`src/rtl/mmio_pkg.sv`:
```
// mmio_pkg: shared definitions for the MMIO FIFO bridge.
//   - register offsets (addr_in[3:0])
//   - CTRL bit layout (as a packed struct and as bit indices)
//   - STATUS bit indices and count-field positions
package mmio_pkg;

   // Register offsets
   localparam logic [3:0] OFF_CTRL    = 4'h0;
   localparam logic [3:0] OFF_TX_DATA = 4'h4;
   localparam logic [3:0] OFF_RX_DATA = 4'h8;
   localparam logic [3:0] OFF_STATUS  = 4'hC;

   // CTRL bit indices
   localparam int unsigned CTRL_ENABLE   = 0;
   localparam int unsigned CTRL_TX_FLUSH = 1;
   localparam int unsigned CTRL_RX_FLUSH = 2;
   localparam int unsigned CTRL_IRQ_EN   = 3;

   // Packed so that a 4-bit CTRL write maps directly onto the register
   typedef struct packed {
      logic irq_en;
      logic rx_flush;
      logic tx_flush;
      logic enable;
   } ctrl_t;

   // STATUS bit indices
   localparam int unsigned STAT_TX_FULL  = 0;
   localparam int unsigned STAT_TX_EMPTY = 1;
   localparam int unsigned STAT_RX_FULL  = 2;
   localparam int unsigned STAT_RX_EMPTY = 3;
   localparam int unsigned STAT_TX_OVF   = 4;
   localparam int unsigned STAT_RX_UDF   = 5;
   localparam int unsigned STAT_RX_OVF   = 6;

   // STATUS count fields
   localparam int unsigned STAT_TX_CNT_LSB = 8;
   localparam int unsigned STAT_RX_CNT_LSB = 16;
   localparam int unsigned STAT_CNT_W      = 8;

endpackage

```
`src/rtl/mmio_sync_fifo.sv`:
```
// mmio_sync_fifo: single-clock FIFO with flush.
//   clk, rst          : clock, asynchronous active-low reset
//   i_push, i_data    : push request and data (dropped when full unless popping too)
//   i_pop             : pop request (ignored when empty)
//   i_flush           : empty the FIFO; overrides push and pop
//   o_head            : data at the read pointer
//   o_full, o_empty   : occupancy flags
//   o_count           : number of stored entries
module mmio_sync_fifo #(
   parameter int unsigned DATA_W = 32,
   parameter int unsigned DEPTH  = 8
) (
   input  logic                   clk,
   input  logic                   rst,
   input  logic                   i_push,
   input  logic [DATA_W-1:0]      i_data,
   input  logic                   i_pop,
   input  logic                   i_flush,
   output logic [DATA_W-1:0]      o_head,
   output logic                   o_full,
   output logic                   o_empty,
   output logic [$clog2(DEPTH):0] o_count
);

   localparam int unsigned AW = $clog2(DEPTH);
   localparam logic [AW:0] FULL_CNT = (AW + 1)'(DEPTH);

   logic [DATA_W-1:0] r_mem [DEPTH];
   logic [AW-1:0]     r_wptr;
   logic [AW-1:0]     r_rptr;
   logic [AW:0]       r_count;
   logic              w_push;
   logic              w_pop;

   assign o_full  = (r_count == FULL_CNT);
   assign o_empty = (r_count == '0);
   assign o_count = r_count;
   assign o_head  = r_mem[r_rptr];

   assign w_pop  = i_pop && !o_empty;
   // A pop in the same cycle frees the slot, so a push into a full FIFO is still taken
   assign w_push = i_push && (!o_full || w_pop);

   // Pointers wrap naturally since DEPTH is a power of two
   always_ff @(posedge clk or negedge rst) begin
      if (!rst) begin
         r_wptr  <= '0;
         r_rptr  <= '0;
         r_count <= '0;
      end else if (i_flush) begin
         r_wptr  <= '0;
         r_rptr  <= '0;
         r_count <= '0;
      end else begin
         if (w_push) r_wptr <= r_wptr + 1'b1;
         if (w_pop)  r_rptr <= r_rptr + 1'b1;
         if (w_push && !w_pop) begin
            r_count <= r_count + 1'b1;
         end else if (!w_push && w_pop) begin
            r_count <= r_count - 1'b1;
         end
      end
   end

   // Storage is not reset
   always_ff @(posedge clk) begin
      if (w_push && !i_flush) r_mem[r_wptr] <= i_data;
   end

endmodule

```
`src/rtl/mmio_fifo_bridge.sv`:
```
// mmio_fifo_bridge: MMIO register block bridging a TX and an RX FIFO to valid/ready streams.
//   clk, rst                       : clock, asynchronous active-low reset
//   addr_in, data_in, wr_in, rd_in : MMIO access (selected by addr_in[SEL_BIT])
//   data_out, rd_valid_out         : read data, valid one cycle after a selected read
//   tx_valid_out/tx_data_out/tx_ready_in : TX stream (drains the TX FIFO)
//   rx_valid_in/rx_data_in/rx_ready_out  : RX stream (fills the RX FIFO)
//   irq_out                        : registered level interrupt
module mmio_fifo_bridge
   import mmio_pkg::*;
#(
   parameter int unsigned DATA_W  = 32,
   parameter int unsigned DEPTH   = 8,
   parameter int unsigned SEL_BIT = 15
) (
   input  logic              clk,
   input  logic              rst,
   input  logic [31:0]       addr_in,
   input  logic [DATA_W-1:0] data_in,
   input  logic              wr_in,
   input  logic              rd_in,
   output logic [DATA_W-1:0] data_out,
   output logic              rd_valid_out,
   output logic              tx_valid_out,
   output logic [DATA_W-1:0] tx_data_out,
   input  logic              tx_ready_in,
   input  logic              rx_valid_in,
   input  logic [DATA_W-1:0] rx_data_in,
   output logic              rx_ready_out,
   output logic              irq_out
);

   localparam int unsigned CW = $clog2(DEPTH) + 1;

   ctrl_t             r_ctrl;
   logic              r_tx_ovf;
   logic              r_rx_udf;
   logic              r_rx_ovf;
   logic [DATA_W-1:0] r_data_out;
   logic              r_rd_valid;
   logic              r_irq;

   logic              w_unused;
   logic [3:0]        w_off;
   logic              w_wr;
   logic              w_rd;
   logic              w_tx_push;
   logic              w_tx_pop;
   logic              w_rx_push;
   logic              w_rx_rd;
   logic              w_stat_wr;
   logic              w_tx_full;
   logic              w_tx_empty;
   logic              w_rx_full;
   logic              w_rx_empty;
   logic [CW-1:0]     w_tx_count;
   logic [CW-1:0]     w_rx_count;
   logic [DATA_W-1:0] w_rx_head;
   logic [31:0]       w_status;
   logic [DATA_W-1:0] w_rdata;
   logic              w_tx_ovf_set;
   logic              w_rx_udf_set;
   logic              w_rx_ovf_set;

   assign w_unused = ^addr_in;

   assign w_off = addr_in[3:0];
   assign w_wr  = wr_in && addr_in[SEL_BIT];
   assign w_rd  = rd_in && addr_in[SEL_BIT];

   assign w_tx_push = w_wr && (w_off == OFF_TX_DATA);
   assign w_rx_rd   = w_rd && (w_off == OFF_RX_DATA);
   assign w_stat_wr = w_wr && (w_off == OFF_STATUS);

   assign tx_valid_out = r_ctrl.enable && !w_tx_empty;
   assign w_tx_pop     = tx_valid_out && tx_ready_in;
   assign rx_ready_out = r_ctrl.enable && !w_rx_full;
   assign w_rx_push    = rx_valid_in && rx_ready_out;

   assign w_tx_ovf_set = w_tx_push && w_tx_full && !w_tx_pop;
   assign w_rx_udf_set = w_rx_rd && w_rx_empty;
   assign w_rx_ovf_set = rx_valid_in && r_ctrl.enable && w_rx_full;

   mmio_sync_fifo #(
      .DATA_W (DATA_W),
      .DEPTH  (DEPTH)
   ) u_tx_fifo (
      .clk     (clk),
      .rst     (rst),
      .i_push  (w_tx_push),
      .i_data  (data_in),
      .i_pop   (w_tx_pop),
      .i_flush (r_ctrl.tx_flush),
      .o_head  (tx_data_out),
      .o_full  (w_tx_full),
      .o_empty (w_tx_empty),
      .o_count (w_tx_count)
   );

   mmio_sync_fifo #(
      .DATA_W (DATA_W),
      .DEPTH  (DEPTH)
   ) u_rx_fifo (
      .clk     (clk),
      .rst     (rst),
      .i_push  (w_rx_push),
      .i_data  (rx_data_in),
      .i_pop   (w_rx_rd),
      .i_flush (r_ctrl.rx_flush),
      .o_head  (w_rx_head),
      .o_full  (w_rx_full),
      .o_empty (w_rx_empty),
      .o_count (w_rx_count)
   );

   always_comb begin
      w_status = '0;
      w_status[STAT_TX_FULL]  = w_tx_full;
      w_status[STAT_TX_EMPTY] = w_tx_empty;
      w_status[STAT_RX_FULL]  = w_rx_full;
      w_status[STAT_RX_EMPTY] = w_rx_empty;
      w_status[STAT_TX_OVF]   = r_tx_ovf;
      w_status[STAT_RX_UDF]   = r_rx_udf;
      w_status[STAT_RX_OVF]   = r_rx_ovf;
      w_status[STAT_TX_CNT_LSB +: CW] = w_tx_count;
      w_status[STAT_RX_CNT_LSB +: CW] = w_rx_count;
   end

   // Read mux sees pre-write state, so a same-cycle write never leaks into the read
   always_comb begin
      w_rdata = '0;
      case (w_off)
         OFF_CTRL:    w_rdata[3:0]  = r_ctrl;
         OFF_RX_DATA: if (!w_rx_empty) w_rdata = w_rx_head;
         OFF_STATUS:  w_rdata[31:0] = w_status;
         default:     w_rdata = '0;
      endcase
   end

   always_ff @(posedge clk or negedge rst) begin
      if (!rst) begin
         r_ctrl     <= '0;
         r_tx_ovf   <= 1'b0;
         r_rx_udf   <= 1'b0;
         r_rx_ovf   <= 1'b0;
         r_data_out <= '0;
         r_rd_valid <= 1'b0;
         r_irq      <= 1'b0;
      end else begin
         if (w_wr && (w_off == OFF_CTRL)) begin
            r_ctrl <= ctrl_t'(data_in[3:0]);
         end else begin
            // Flush bits last exactly one cycle
            r_ctrl.tx_flush <= 1'b0;
            r_ctrl.rx_flush <= 1'b0;
         end

         // Write-1-to-clear; a same-cycle set wins
         r_tx_ovf <= w_tx_ovf_set | (r_tx_ovf & ~(w_stat_wr & data_in[STAT_TX_OVF]));
         r_rx_udf <= w_rx_udf_set | (r_rx_udf & ~(w_stat_wr & data_in[STAT_RX_UDF]));
         r_rx_ovf <= w_rx_ovf_set | (r_rx_ovf & ~(w_stat_wr & data_in[STAT_RX_OVF]));

         r_rd_valid <= w_rd;
         if (w_rd) r_data_out <= w_rdata;

         r_irq <= r_ctrl.irq_en & (!w_rx_empty | r_tx_ovf | r_rx_udf | r_rx_ovf);
      end
   end

   assign data_out     = r_data_out;
   assign rd_valid_out = r_rd_valid;
   assign irq_out      = r_irq;

endmodule

```
`config.mk`:
```
export PLATFORM = ihp-sg13g2
export DESIGN_NAME = mmio_fifo_bridge
export DESIGN_NICKNAME = d
export VERILOG_FILES = /design/src/rtl/mmio_pkg.sv /design/src/rtl/mmio_sync_fifo.sv /design/src/rtl/mmio_fifo_bridge.sv
export SDC_FILE = /design/constraint.sdc
export NUM_CORES = 1
export LEC_CHECK = 0
export BUFFER_PORTS_ARGS = -buffer_cell sg13g2_buf_2
export CELL_PAD_IN_SITES_DETAIL_PLACEMENT = 0
export CELL_PAD_IN_SITES_GLOBAL_PLACEMENT = 1
export CORE_MARGIN = 20
export CORE_UTILIZATION = 57
export CTS_CLUSTER_SIZE = 7
export DETAILED_ROUTE_END_ITERATION = 12
export MAX_ROUTING_LAYER = Metal4
export PLACE_DENSITY = 0.85
export SLEW_MARGIN = 5
export SYNTH_ARGS = -nofsm -noshare
export SYNTH_HDL_FRONTEND = slang
export SYNTH_SLANG_ARGS = --single-unit
```
`constraint.sdc`:
```
create_clock -name clk -period 2.9 [get_ports clk]
set_clock_uncertainty 0.05 [all_clocks]
set_input_delay 0.725 -clock clk [delete_from_list [all_inputs] [get_ports clk]]
set_output_delay 0.725 -clock clk [all_outputs]
set_load 0.1 [all_outputs]
```
# ---- After elaboration in Yosys (flattened, before gate mapping)
# Memories as Yosys holds them, arrays and structs flattened.
# Index checks and enable logic that the tools add are counted.
dict set report classes {
  addsub 8
  eq_ne 5
  mux 22
  n_bitwise 16
  n_reduce_logical 47
}
# op n
set ops {}
lappend ops {{case mux 28 bit (2 select lines)} 1}
lappend ops {{two-way mux 32 bit} 1}
lappend ops {{logical AND 1 bit} 25}
lappend ops {{two-way mux 3 bit} 8}
lappend ops {{two-way mux 4 bit} 6}
lappend ops {{== test 4 bit, second input constant} 4}
lappend ops {{adder 3 x 1 -> 3 bit, second input constant} 4}
lappend ops {{zero test 4 bit} 3}
lappend ops {{case mux 4 bit (3 select lines)} 1}
lappend ops {{zero test 1 bit} 11}
lappend ops {{adder 4 x 1 -> 4 bit, second input constant} 2}
lappend ops {{nonzero test 2 bit} 4}
lappend ops {{subtractor 4 x 1 -> 4 bit, second input constant} 2}
lappend ops {{AND 1 bit} 7}
lappend ops {{OR 1 bit} 6}
lappend ops {{nonzero test 3 bit} 2}
lappend ops {{== test 4 x 3 -> 1 bit, second input constant} 1}
lappend ops {{two-way mux 1 bit} 4}
lappend ops {{NOT 1 bit} 3}
lappend ops {{logical OR 1 bit} 2}
lappend ops {{two-way mux 2 bit} 1}
dict set report word_totals {
  reg_bits 61
  ramBits 512
  word_cells 116
  mem_count 2
}
# memory depth word_bits read_ports rd_clocked_by_memory_dff wr line_no
set memory_table {}
lappend memory_table {u_rx_fifo.r_mem 8 32 1 0 1 mmio_sync_fifo.sv:28} ;# logic [DATA_W-1:0] r_mem [DEPTH];
lappend memory_table {u_tx_fifo.r_mem 8 32 1 0 1 mmio_sync_fifo.sv:28}

# ---- Logic depth before layout (Yosys ltp)
# Gate-level depths: netlist of the first run.
dict set report logic_depth {
  depth_word 12
  ltp_mapped 11
  depth_no_buf 6
}

# ---- Cells and area by module
# Synthesis of the first run repeated with hierarchy kept, for this count alone.
dict set report unflattened {
  cells_unflattened 1796
  hier_area_um2 49355.0
}
# module n_inst cells_each area_each_um2
set by_module_without_submodules {}
lappend by_module_without_submodules {{mmio_sync_fifo at u_rx_fifo} 1 788 22861.4}
lappend by_module_without_submodules {{mmio_sync_fifo at u_tx_fifo} 1 788 22857.8}
lappend by_module_without_submodules {mmio_fifo_bridge 1 220 3635.8}

# ---- Worst setup path after synthesis of the first run
# No wires, ideal clock.
dict set report synth_path {
  path_type {reg-to-output}
  startpoint {register u_tx_fifo.r_rptr[2]}
  endpoint {output port tx_data_out[0]}
  arrival_time_ps 1247
  required_ps 2125
  slack_ps 878
  stages_incl_launch_ff 6
  path_buffers 3
  cell_sequence {dfrbpq_1 buf_1 buf_2 buf_2 mux4_1 mux2_1}
}
dict set report synth_between {
  elab_chain_len 1
}
# item line_no
set synth_rtl {}
lappend synth_rtl {{start, declared} mmio_sync_fifo.sv:30} ;# logic [AW-1:0] r_rptr;
lappend synth_rtl {{start signal, assigned} mmio_sync_fifo.sv:56} ;# if (w_pop) r_rptr <= r_rptr + 1'b1;
lappend synth_rtl {{memory (8 x 32 bit)} -}
lappend synth_rtl {{end, declared} mmio_fifo_bridge.sv:24} ;# output logic [DATA_W-1:0] tx_data_out,
# No other way between the ends.

# ---- Worst setup path in the final report of the first run
dict set report layout_path {
  startpoint {register u_tx_fifo.r_rptr[2]}
  endpoint {output port tx_data_out[25]}
}
# Same word-level chain as after synthesis.

==> impl_metrics.xml, run 1 <==
<?xml version="1.0" encoding="UTF-8"?>
<metrics>
  <group name="cells_and_area">
    <metric name="final_core_utilization" unit="%">68.4</metric>
    <metric name="area.sequential" unit="um^2">28100</metric>
    <metric name="n_fill_cell" unit="">3462</metric>
    <metric name="finalInstanceArea" unit="um^2">57400</metric>
    <metric name="syn2layout_area_growth" unit="%">17.5</metric>
    <metric name="final_layout_size_suffix_gt1_share" unit="%">13.8</metric>
    <metric name="final_antenna_diode_count" unit="">0</metric>
    <metric name="multiInputGateArea" unit="um^2">17600</metric>
    <metric name="finish.net_count" unit="">2568</metric>
  </group>
  <group name="place">
    <metric name="dp.final_hpwl" unit="um">58900</metric>
    <metric name="gp_congestion" unit="">0.613</metric>
    <metric name="placed_cell_area" unit="um^2">52300</metric>
    <metric name="buffer_ports.inserted" unit="">142</metric>
  </group>
  <group name="yosys">
    <metric name="syn-mean-instance-area" unit="um^2">27.9</metric>
    <metric name="yosys_warnings" unit="">1</metric>
    <metric name="distinct_cell_type_count_after_synthesis" unit="">39</metric>
    <metric name="synthesis.area" unit="um^2">48800</metric>
    <metric name="synth_sequential_area_ratio" unit="%">57.5</metric>
    <metric name="synthFlopType" unit="">sg13g2_dfrbpq_1</metric>
    <metric name="synth_seq_cells" unit="">573</metric>
    <metric name="synthCells" unit="">1750</metric>
  </group>
  <group name="sta">
    <metric name="post-route-period-util" unit="%">87.6</metric>
    <metric name="worst_pin_slew" unit="ns">0.731</metric>
    <metric name="setup_viol_count_final" unit="">0</metric>
    <metric name="grt_setup_unrepaired" unit="">no</metric>
    <metric name="finalHoldViolCount" unit="">0</metric>
    <metric name="final_period_minus_worst_setup_slack" unit="ns">2.54</metric>
    <metric name="max_freq" unit="GHz">0.394</metric>
    <metric name="fin_tns_setup" unit="ns">0</metric>
    <metric name="max-slew-margin-rel" unit="%">70.8</metric>
    <metric name="drv_fanout" unit="">1</metric>
    <metric name="timing.final.max_slew_violations" unit="">0</metric>
  </group>
  <group name="pwr">
    <metric name="switching_share" unit="%">19.6</metric>
    <metric name="internal_power" unit="W">0.0219</metric>
    <metric name="pwr-share-comb" unit="%">19.1</metric>
    <metric name="power_frac_clock" unit="%">29.9</metric>
    <metric name="power.density_cell_area" unit="nW/um^2">475</metric>
    <metric name="power.ir.vdd_worst" unit="mV">9.74</metric>
    <metric name="pleak" unit="nW">2110</metric>
    <metric name="power.sequential.fraction" unit="%">50.9</metric>
    <metric name="power_switching" unit="W">0.00534</metric>
  </group>
  <group name="clock_network">
    <metric name="post_cts.repair.setup_buffers" unit="">0</metric>
    <metric name="ctsHoldBuffers" unit="">0</metric>
    <metric name="cts.sink_count" unit="">573</metric>
    <metric name="numCtsBuffers" unit="">99</metric>
    <metric name="clk_path_buf_depth" unit="">3</metric>
    <metric name="cts_root_buf" unit="">sg13g2_buf_16</metric>
    <metric name="worst_skew_pair.late_latency" unit="ns">0.33</metric>
    <metric name="tritoncts" unit="">built</metric>
    <metric name="cts.htree.levels" unit="">4</metric>
    <metric name="clkTransAtPathRegs" unit="ns">0.02</metric>
    <metric name="cts-resized-gates" unit="">0</metric>
  </group>
  <group name="job">
    <metric name="timing.max_cap.violations" unit="">0</metric>
  </group>
  <group name="grt">
    <metric name="grt_pass1_wl" unit="um">124000</metric>
    <metric name="grtUsageTotal" unit="%">13.0</metric>
    <metric name="via_count_of_the_first_global_routing_pass" unit="">16700</metric>
    <metric name="antenna_violations_before_repair" unit="">0</metric>
    <metric name="grt_max_degree" unit="">17</metric>
    <metric name="globalRouteOverflowTotal" unit="">0</metric>
  </group>
  <group name="worst_setup_path">
    <metric name="critPathLaunchType" unit="">flip-flop</metric>
    <metric name="arrival_time_of_the_worst_setup_path" unit="ns">1.77</metric>
    <metric name="critical_path.endpoint_type" unit="">primary output</metric>
    <metric name="biggest_fanout_along_the_worst_timing_path" unit="">8</metric>
    <metric name="timing.critical_path.required" unit="ns">2.12</metric>
    <metric name="worst_setup_path_class" unit="">reg -&gt; out</metric>
  </group>
  <group name="drt">
    <metric name="route.detailed.wl_per_inst" unit="um">32.6</metric>
    <metric name="vias" unit="">14900</metric>
    <metric name="drt.antenna.violating_nets" unit="">0</metric>
    <metric name="dr.first_iter.drc_count" unit="">573</metric>
    <metric name="detailedRoute.firstPassIterationCount" unit="">5</metric>
    <metric name="finalWirelength" unit="um">80900</metric>
    <metric name="drc" unit="">0</metric>
    <metric name="post_drt_via_cell_ratio" unit="">6.03</metric>
  </group>
  <group name="floorplanning">
    <metric name="die_w" unit="um">333</metric>
    <metric name="initial_utilization" unit="%">58.2</metric>
    <metric name="rows" unit="">76</metric>
    <metric name="core_area" unit="um^2">84000</metric>
    <metric name="fp.dieArea" unit="um^2">111000</metric>
    <metric name="io_pins" unit="">170</metric>
    <metric name="die_h" unit="um">333</metric>
    <metric name="tap_cell_count" unit="">0</metric>
  </group>
  <group name="outcome">
    <metric name="failing_checks" unit="">fanout limit</metric>
    <metric name="status" unit="">complete, but fails checks</metric>
  </group>
  <group name="hold_path">
    <metric name="hold_class" unit="">reg -&gt; reg</metric>
  </group>
</metrics>
synth_stat cells (2+ instances only):
cell | number | area [um^2]
sg13g2_a21o_1 | 8 | 102
sg13g2_a21oi_1 | 14 | 127
sg13g2_a221oi_1 | 6 | 87.1
sg13g2_a22oi_1 | 27 | 293
sg13g2_and2_1 | 12 | 109
sg13g2_and3_1 | 3 | 38.1
sg13g2_and4_2 | 2 | 32.7
sg13g2_buf_1 | 101 | 733
sg13g2_buf_16 | 15 | 680
sg13g2_buf_2 | 26 | 236
sg13g2_buf_4 | 32 | 464
sg13g2_buf_8 | 38 | 896
sg13g2_dfrbpq_1 | 573 | 28100
sg13g2_inv_1 | 33 | 180
sg13g2_mux2_1 | 539 | 9780
sg13g2_mux2_2 | 30 | 599
sg13g2_mux4_1 | 128 | 4880
sg13g2_nand2_1 | 23 | 167
sg13g2_nand2_2 | 2 | 21.8
sg13g2_nand2b_1 | 3 | 27.2
sg13g2_nand3_1 | 15 | 136
sg13g2_nand4_1 | 7 | 76.2
sg13g2_nor2_1 | 27 | 196
sg13g2_nor2_2 | 2 | 21.8
sg13g2_nor2b_1 | 18 | 163
sg13g2_nor3_1 | 5 | 45.4
sg13g2_nor4_1 | 7 | 76.2
sg13g2_o21ai_1 | 27 | 245
sg13g2_or2_1 | 2 | 18.1
sg13g2_or3_1 | 3 | 38.1
sg13g2_xnor2_1 | 8 | 116
sg13g2_xor2_1 | 7 | 102
state kept, by name, summed over array words and instances (netlist names), 4 cells and up:
| name | flops |
|---|---|
| u_rx_fifo.r_mem | 256 |
| u_tx_fifo.r_mem | 256 |
| data_out | 32 |
| r_ctrl | 4 |
| u_rx_fifo.o_count | 4 |
| u_tx_fifo.o_count | 4 |
placed cells by master, fill, tap and decap left out, drive strengths merged:
master and count:
a21o 8, a21oi 15, a221oi 6, a22oi 27, and2 13, and3 3
and4 2, buf 429, dfrbpq 573, inv 34, mux2 569, mux4 128
nand2 25, nand2b 4, nand3 15, nand3b 1, nand4 7, nor2 29
nor2b 19, nor3 6, nor4 7, o21ai 27, or2 2, or3 3
tiehi 512, xnor2 8, xor2 7
worst max-delay path: stages, from the launching register on:
cell             delay, ns
sg13g2_dfrbpq_1       0.29
sg13g2_buf_4          0.21
sg13g2_buf_1          0.28
sg13g2_mux4_1         0.31
sg13g2_mux2_1         0.14
sg13g2_buf_2          0.20
stage by stage:
stage	instances	worst slack, ns	power (W)	hold slack [ns]
2_1_floorplan	2261	0.878	0.0183	0.212
3_3_place_gp	2365	0.348	0.0190	0.214
3_5_place_dp	2365	0.325	0.0192	0.217
4_1_cts	2479	0.273	0.0274	0.224
5_1_grt	2479	0.225	0.0281	0.251
6_report	2479	0.360	0.0273	0.226
cell type report:
type,count,share of cell area (%)
inverter,33,0.313
timing repair buffer,316,4.75
clock inverter,1,0.00948
clock buffer,113,8.93
multi-input combinational,931,30.6
tie,512,6.47
sequential,573,48.9
worst paths after layout:
kind | from | end | cells past startpoint | slack, ns
setup / recovery | u_tx_fifo.r_rptr[2] | tx_data_out[25] | 5 | 0.36
hold / removal | r_ctrl[1] | u_tx_fifo.r_rptr[1] | 1 | 0.23
min in group asynchronous | rst | data_out[7] | 1 | 0.59
max in group asynchronous | rst | r_rx_udf | 3 | 1.66
setup reg to reg | r_ctrl[0] | u_rx_fifo.r_mem[5][26] | 6 | 0.86
hold reg to reg | r_ctrl[1] | u_tx_fifo.r_rptr[1] | 1 | 0.23
metal layers:
layer	part of all wire [%]	global-route usage, %	routed length, um
Metal3	42	14.4	34300
Metal4	0.76	0.0191	617
Metal2	57	24.1	46000
Metal5	0	-	0
power by group through the flow:
| stage | clock, W | sequential [W] | combinational [W] |
|---|---|---|---|
| floorplan | 0 | 0.0137 | 0.00453 |
| global placement | 0 | 0.0139 | 0.00512 |
| detailed placement | 0 | 0.0140 | 0.00519 |
| CTS | 0.00822 | 0.0139 | 0.00524 |
| global route | 0.00850 | 0.0140 | 0.00552 |
| finish | 0.00817 | 0.0139 | 0.00521 |
cells by family after synthesis:
kind of cell           Yosys count  share of synthesized area [%]
XOR/XNOR                        15                          0.446
buffers and inverters          245                           6.53
multiplexers                   697                           31.2
other                            1                         0.0149
AO/OA/AOI/OAI                   83                           1.78
AND/OR/NAND/NOR                136                           2.53
flip-flops                     573                           57.5
Note: power is estimated with default switching activity, not from simulation.
==> inputs of run 2 (changes only) <==
Settings changed: PLACE_DENSITY 0.85 to unset, PLACE_DENSITY_LB_ADDON set to 0.1.
==> impl_metrics.xml, run 2 (same netlist as run 1, synthesis figures left out) <==
<?xml version="1.0" encoding="UTF-8"?>
<metrics>
  <group name="floorplanning">
    <metric name="core_area" unit="um^2">84000</metric>
    <metric name="io_pins" unit="">170</metric>
    <metric name="die_w" unit="um">333</metric>
    <metric name="fp.dieArea" unit="um^2">111000</metric>
    <metric name="initial_utilization" unit="%">58.2</metric>
    <metric name="die_h" unit="um">333</metric>
    <metric name="rows" unit="">76</metric>
    <metric name="tap_cell_count" unit="">0</metric>
  </group>
  <group name="cells_and_area">
    <metric name="final_cell_mix" unit="">573 x sg13g2_dfrbpq_1, 539 x sg13g2_mux2_1, 512 x sg13g2_tiehi</metric>
    <metric name="commonest_non_fill_non_tap_cell_in_the_layout" unit="">sg13g2_dfrbpq_1</metric>
    <metric name="multiInputGateArea" unit="um^2">17600</metric>
    <metric name="n_fill_cell" unit="">3494</metric>
    <metric name="final_layout_size_suffix_gt1_share" unit="%">13.0</metric>
    <metric name="finish.net_count" unit="">2570</metric>
    <metric name="final_antenna_diode_count" unit="">0</metric>
    <metric name="instances_no_fill" unit="">2481</metric>
    <metric name="area.sequential" unit="um^2">28100</metric>
    <metric name="finalInstanceArea" unit="um^2">57500</metric>
    <metric name="syn2layout_area_growth" unit="%">17.7</metric>
  </group>
  <group name="clock_network">
    <metric name="clkTransAtPathRegs" unit="ns">0.02</metric>
    <metric name="ctsHoldBuffers" unit="">0</metric>
    <metric name="post_cts.repair.setup_buffers" unit="">0</metric>
    <metric name="cts-resized-gates" unit="">0</metric>
    <metric name="cts_root_buf" unit="">sg13g2_buf_16</metric>
    <metric name="clk_path_buf_depth" unit="">3</metric>
    <metric name="worst_skew_pair.late_latency" unit="ns">0.33</metric>
    <metric name="cts.sink_count" unit="">573</metric>
    <metric name="cts.htree.levels" unit="">4</metric>
    <metric name="tritoncts" unit="">built</metric>
    <metric name="numCtsBuffers" unit="">99</metric>
  </group>
  <group name="place">
    <metric name="placed_cell_area" unit="um^2">52300</metric>
    <metric name="dp.final_hpwl" unit="um">60100</metric>
    <metric name="gp_congestion" unit="">0.603</metric>
    <metric name="placed_cells" unit="">2367</metric>
    <metric name="worst_slack_at_placement" unit="ns">0.390</metric>
    <metric name="buffer_ports.inserted" unit="">142</metric>
  </group>
  <group name="worst_setup_path">
    <metric name="critical_path.n_buffers_inverters" unit="">3</metric>
    <metric name="cpPeakStageDelay" unit="ns">0.31</metric>
    <metric name="reg2reg_depth" unit="">6</metric>
    <metric name="timing.critical_path.required" unit="ns">2.12</metric>
    <metric name="biggest_fanout_along_the_worst_timing_path" unit="">8</metric>
    <metric name="crit-reg2reg-launch" unit="">r_ctrl[0]</metric>
    <metric name="worstPathCellList" unit="">buf_2 &gt; buf_1 &gt; mux4_1 &gt; mux2_1 &gt; buf_2</metric>
    <metric name="worst_setup_path_startpoint" unit="">u_tx_fifo.r_rptr[0]</metric>
    <metric name="worstReg2RegEnd" unit="">u_rx_fifo.r_mem[7][30]</metric>
    <metric name="critical-path-slowest-cell" unit="">sg13g2_buf_1</metric>
    <metric name="critPathTopFamily" unit="">buffers and inverters</metric>
    <metric name="arrival_time_of_the_worst_setup_path" unit="ns">1.73</metric>
    <metric name="worst_setup_path_class" unit="">reg -&gt; out</metric>
    <metric name="reg2reg_slack" unit="ns">0.85</metric>
    <metric name="critPathLaunchType" unit="">flip-flop</metric>
    <metric name="critical_path.endpoint_type" unit="">primary output</metric>
    <metric name="cell_mode_on_critical_path" unit="">sg13g2_buf_2</metric>
  </group>
  <group name="pwr">
    <metric name="power.ir.vdd_worst" unit="mV">8.75</metric>
    <metric name="pleak" unit="nW">2100</metric>
    <metric name="power.density_cell_area" unit="nW/um^2">474</metric>
  </group>
  <group name="hold_path">
    <metric name="min_delay_worst_endpoint" unit="">u_tx_fifo.r_mem[2][4]</metric>
    <metric name="hp-start" unit="">u_tx_fifo.r_mem[2][4]</metric>
    <metric name="whs_path_depth" unit="">2</metric>
    <metric name="hold_class" unit="">reg -&gt; reg</metric>
  </group>
  <group name="sta">
    <metric name="grt_setup_unrepaired" unit="">no</metric>
    <metric name="max_freq" unit="GHz">0.399</metric>
    <metric name="timing.final.max_slew_violations" unit="">0</metric>
    <metric name="finalHoldViolCount" unit="">0</metric>
    <metric name="setup_viol_count_final" unit="">0</metric>
    <metric name="drv_fanout" unit="">1</metric>
    <metric name="fin_tns_setup" unit="ns">0</metric>
    <metric name="final_critical_path_setup_slack" unit="ns">0.396</metric>
    <metric name="max-slew-margin-rel" unit="%">73.1</metric>
    <metric name="final_period_minus_worst_setup_slack" unit="ns">2.50</metric>
    <metric name="post-route-period-util" unit="%">86.3</metric>
    <metric name="worst_pin_slew" unit="ns">0.674</metric>
  </group>
  <group name="drt">
    <metric name="drc" unit="">0</metric>
    <metric name="vias" unit="">14900</metric>
    <metric name="drt.antenna.violating_nets" unit="">0</metric>
    <metric name="detailedRoute.firstPassIterationCount" unit="">4</metric>
    <metric name="route.detailed.wl_per_inst" unit="um">32.3</metric>
    <metric name="post_drt_via_cell_ratio" unit="">6.02</metric>
    <metric name="finalWirelength" unit="um">80200</metric>
    <metric name="dr.first_iter.drc_count" unit="">591</metric>
  </group>
  <group name="grt">
    <metric name="grtUsageTotal" unit="%">12.9</metric>
    <metric name="gr-max-usage-layer" unit="">Metal2</metric>
    <metric name="globalRoutemetal4Util" unit="%">0.0763</metric>
    <metric name="globalRouteOverflowTotal" unit="">0</metric>
    <metric name="grt_pass1_wl" unit="um">123000</metric>
    <metric name="grt_max_degree" unit="">17</metric>
    <metric name="antenna_violations_before_repair" unit="">0</metric>
    <metric name="global_routing_metal3_resource_utilization" unit="%">14.2</metric>
    <metric name="via_count_of_the_first_global_routing_pass" unit="">16600</metric>
    <metric name="global_route.usage.metal2" unit="%">24.2</metric>
  </group>
  <group name="outcome">
    <metric name="status" unit="">complete, but fails checks</metric>
    <metric name="failing_checks" unit="">fanout limit</metric>
  </group>
  <group name="job">
    <metric name="timing.max_cap.violations" unit="">0</metric>
  </group>
</metrics>
-- run 2: changes by cell type in the layout (fill, tap and decap cells not counted), sizes merged --
cell and change:
buf +2
-- run 2: area by class of cell --
class | instances | area share [%]
inverter | 33 | 0.313
clock buffer | 113 | 8.92
multi-input combinational | 931 | 30.6
clock inverter | 1 | 0.00947
tie | 512 | 6.47
sequential | 573 | 48.8
timing repair buffer | 318 | 4.86
-- run 2: tightest hold or removal path: stages (launching register included) --
cell             delay (ns)
sg13g2_dfrbpq_1        0.17
sg13g2_nand2_1         0.04
sg13g2_o21ai_1         0.04
-- run 2: layer usage --
layer   wire, um  share of wire [%]  vias to the layer above
Metal3     33200                 41                      164
Metal2     45700                 57                     6885
Metal1         -                  -                     7876
Metal5         0                  0                        -
Metal4      1380                1.7                        0
-- run 2: power by group --
part / switching, W / internal (W)
Clock: 0.00249 / 0.00564
Combinational: 0.00210 / 0.00315
Sequential: 0.000696 / 0.0132
Total: 0.00528 / 0.0220
-- run 2: how the worst max path moves through the flow --
stage | to | slack [ns] | cells after the start
2_1_floorplan | tx_data_out[0] | 0.88 | 5
3_3_place_gp | u_rx_fifo.r_mem[7][21] | 0.39 | 7
3_5_place_dp | u_rx_fifo.r_mem[7][28] | 0.39 | 7
4_1_cts | tx_data_out[8] | 0.32 | 5
5_1_grt | tx_data_out[9] | 0.26 | 5
6_report | tx_data_out[8] | 0.40 | 5
-- run 2: metrics by stage --
| stage | hold WS, ns | util (%) | total power, W |
|---|---|---|---|
| 2_1_floorplan | 0.212 | - | 0.0183 |
| 3_3_place_gp | 0.227 | 62.3 | 0.0191 |
| 3_5_place_dp | 0.235 | 62.3 | 0.0192 |
| 4_1_cts | 0.243 | 68.4 | 0.0274 |
| 5_1_grt | 0.264 | 68.4 | 0.0281 |
| 6_report | 0.241 | 68.4 | 0.0273 |
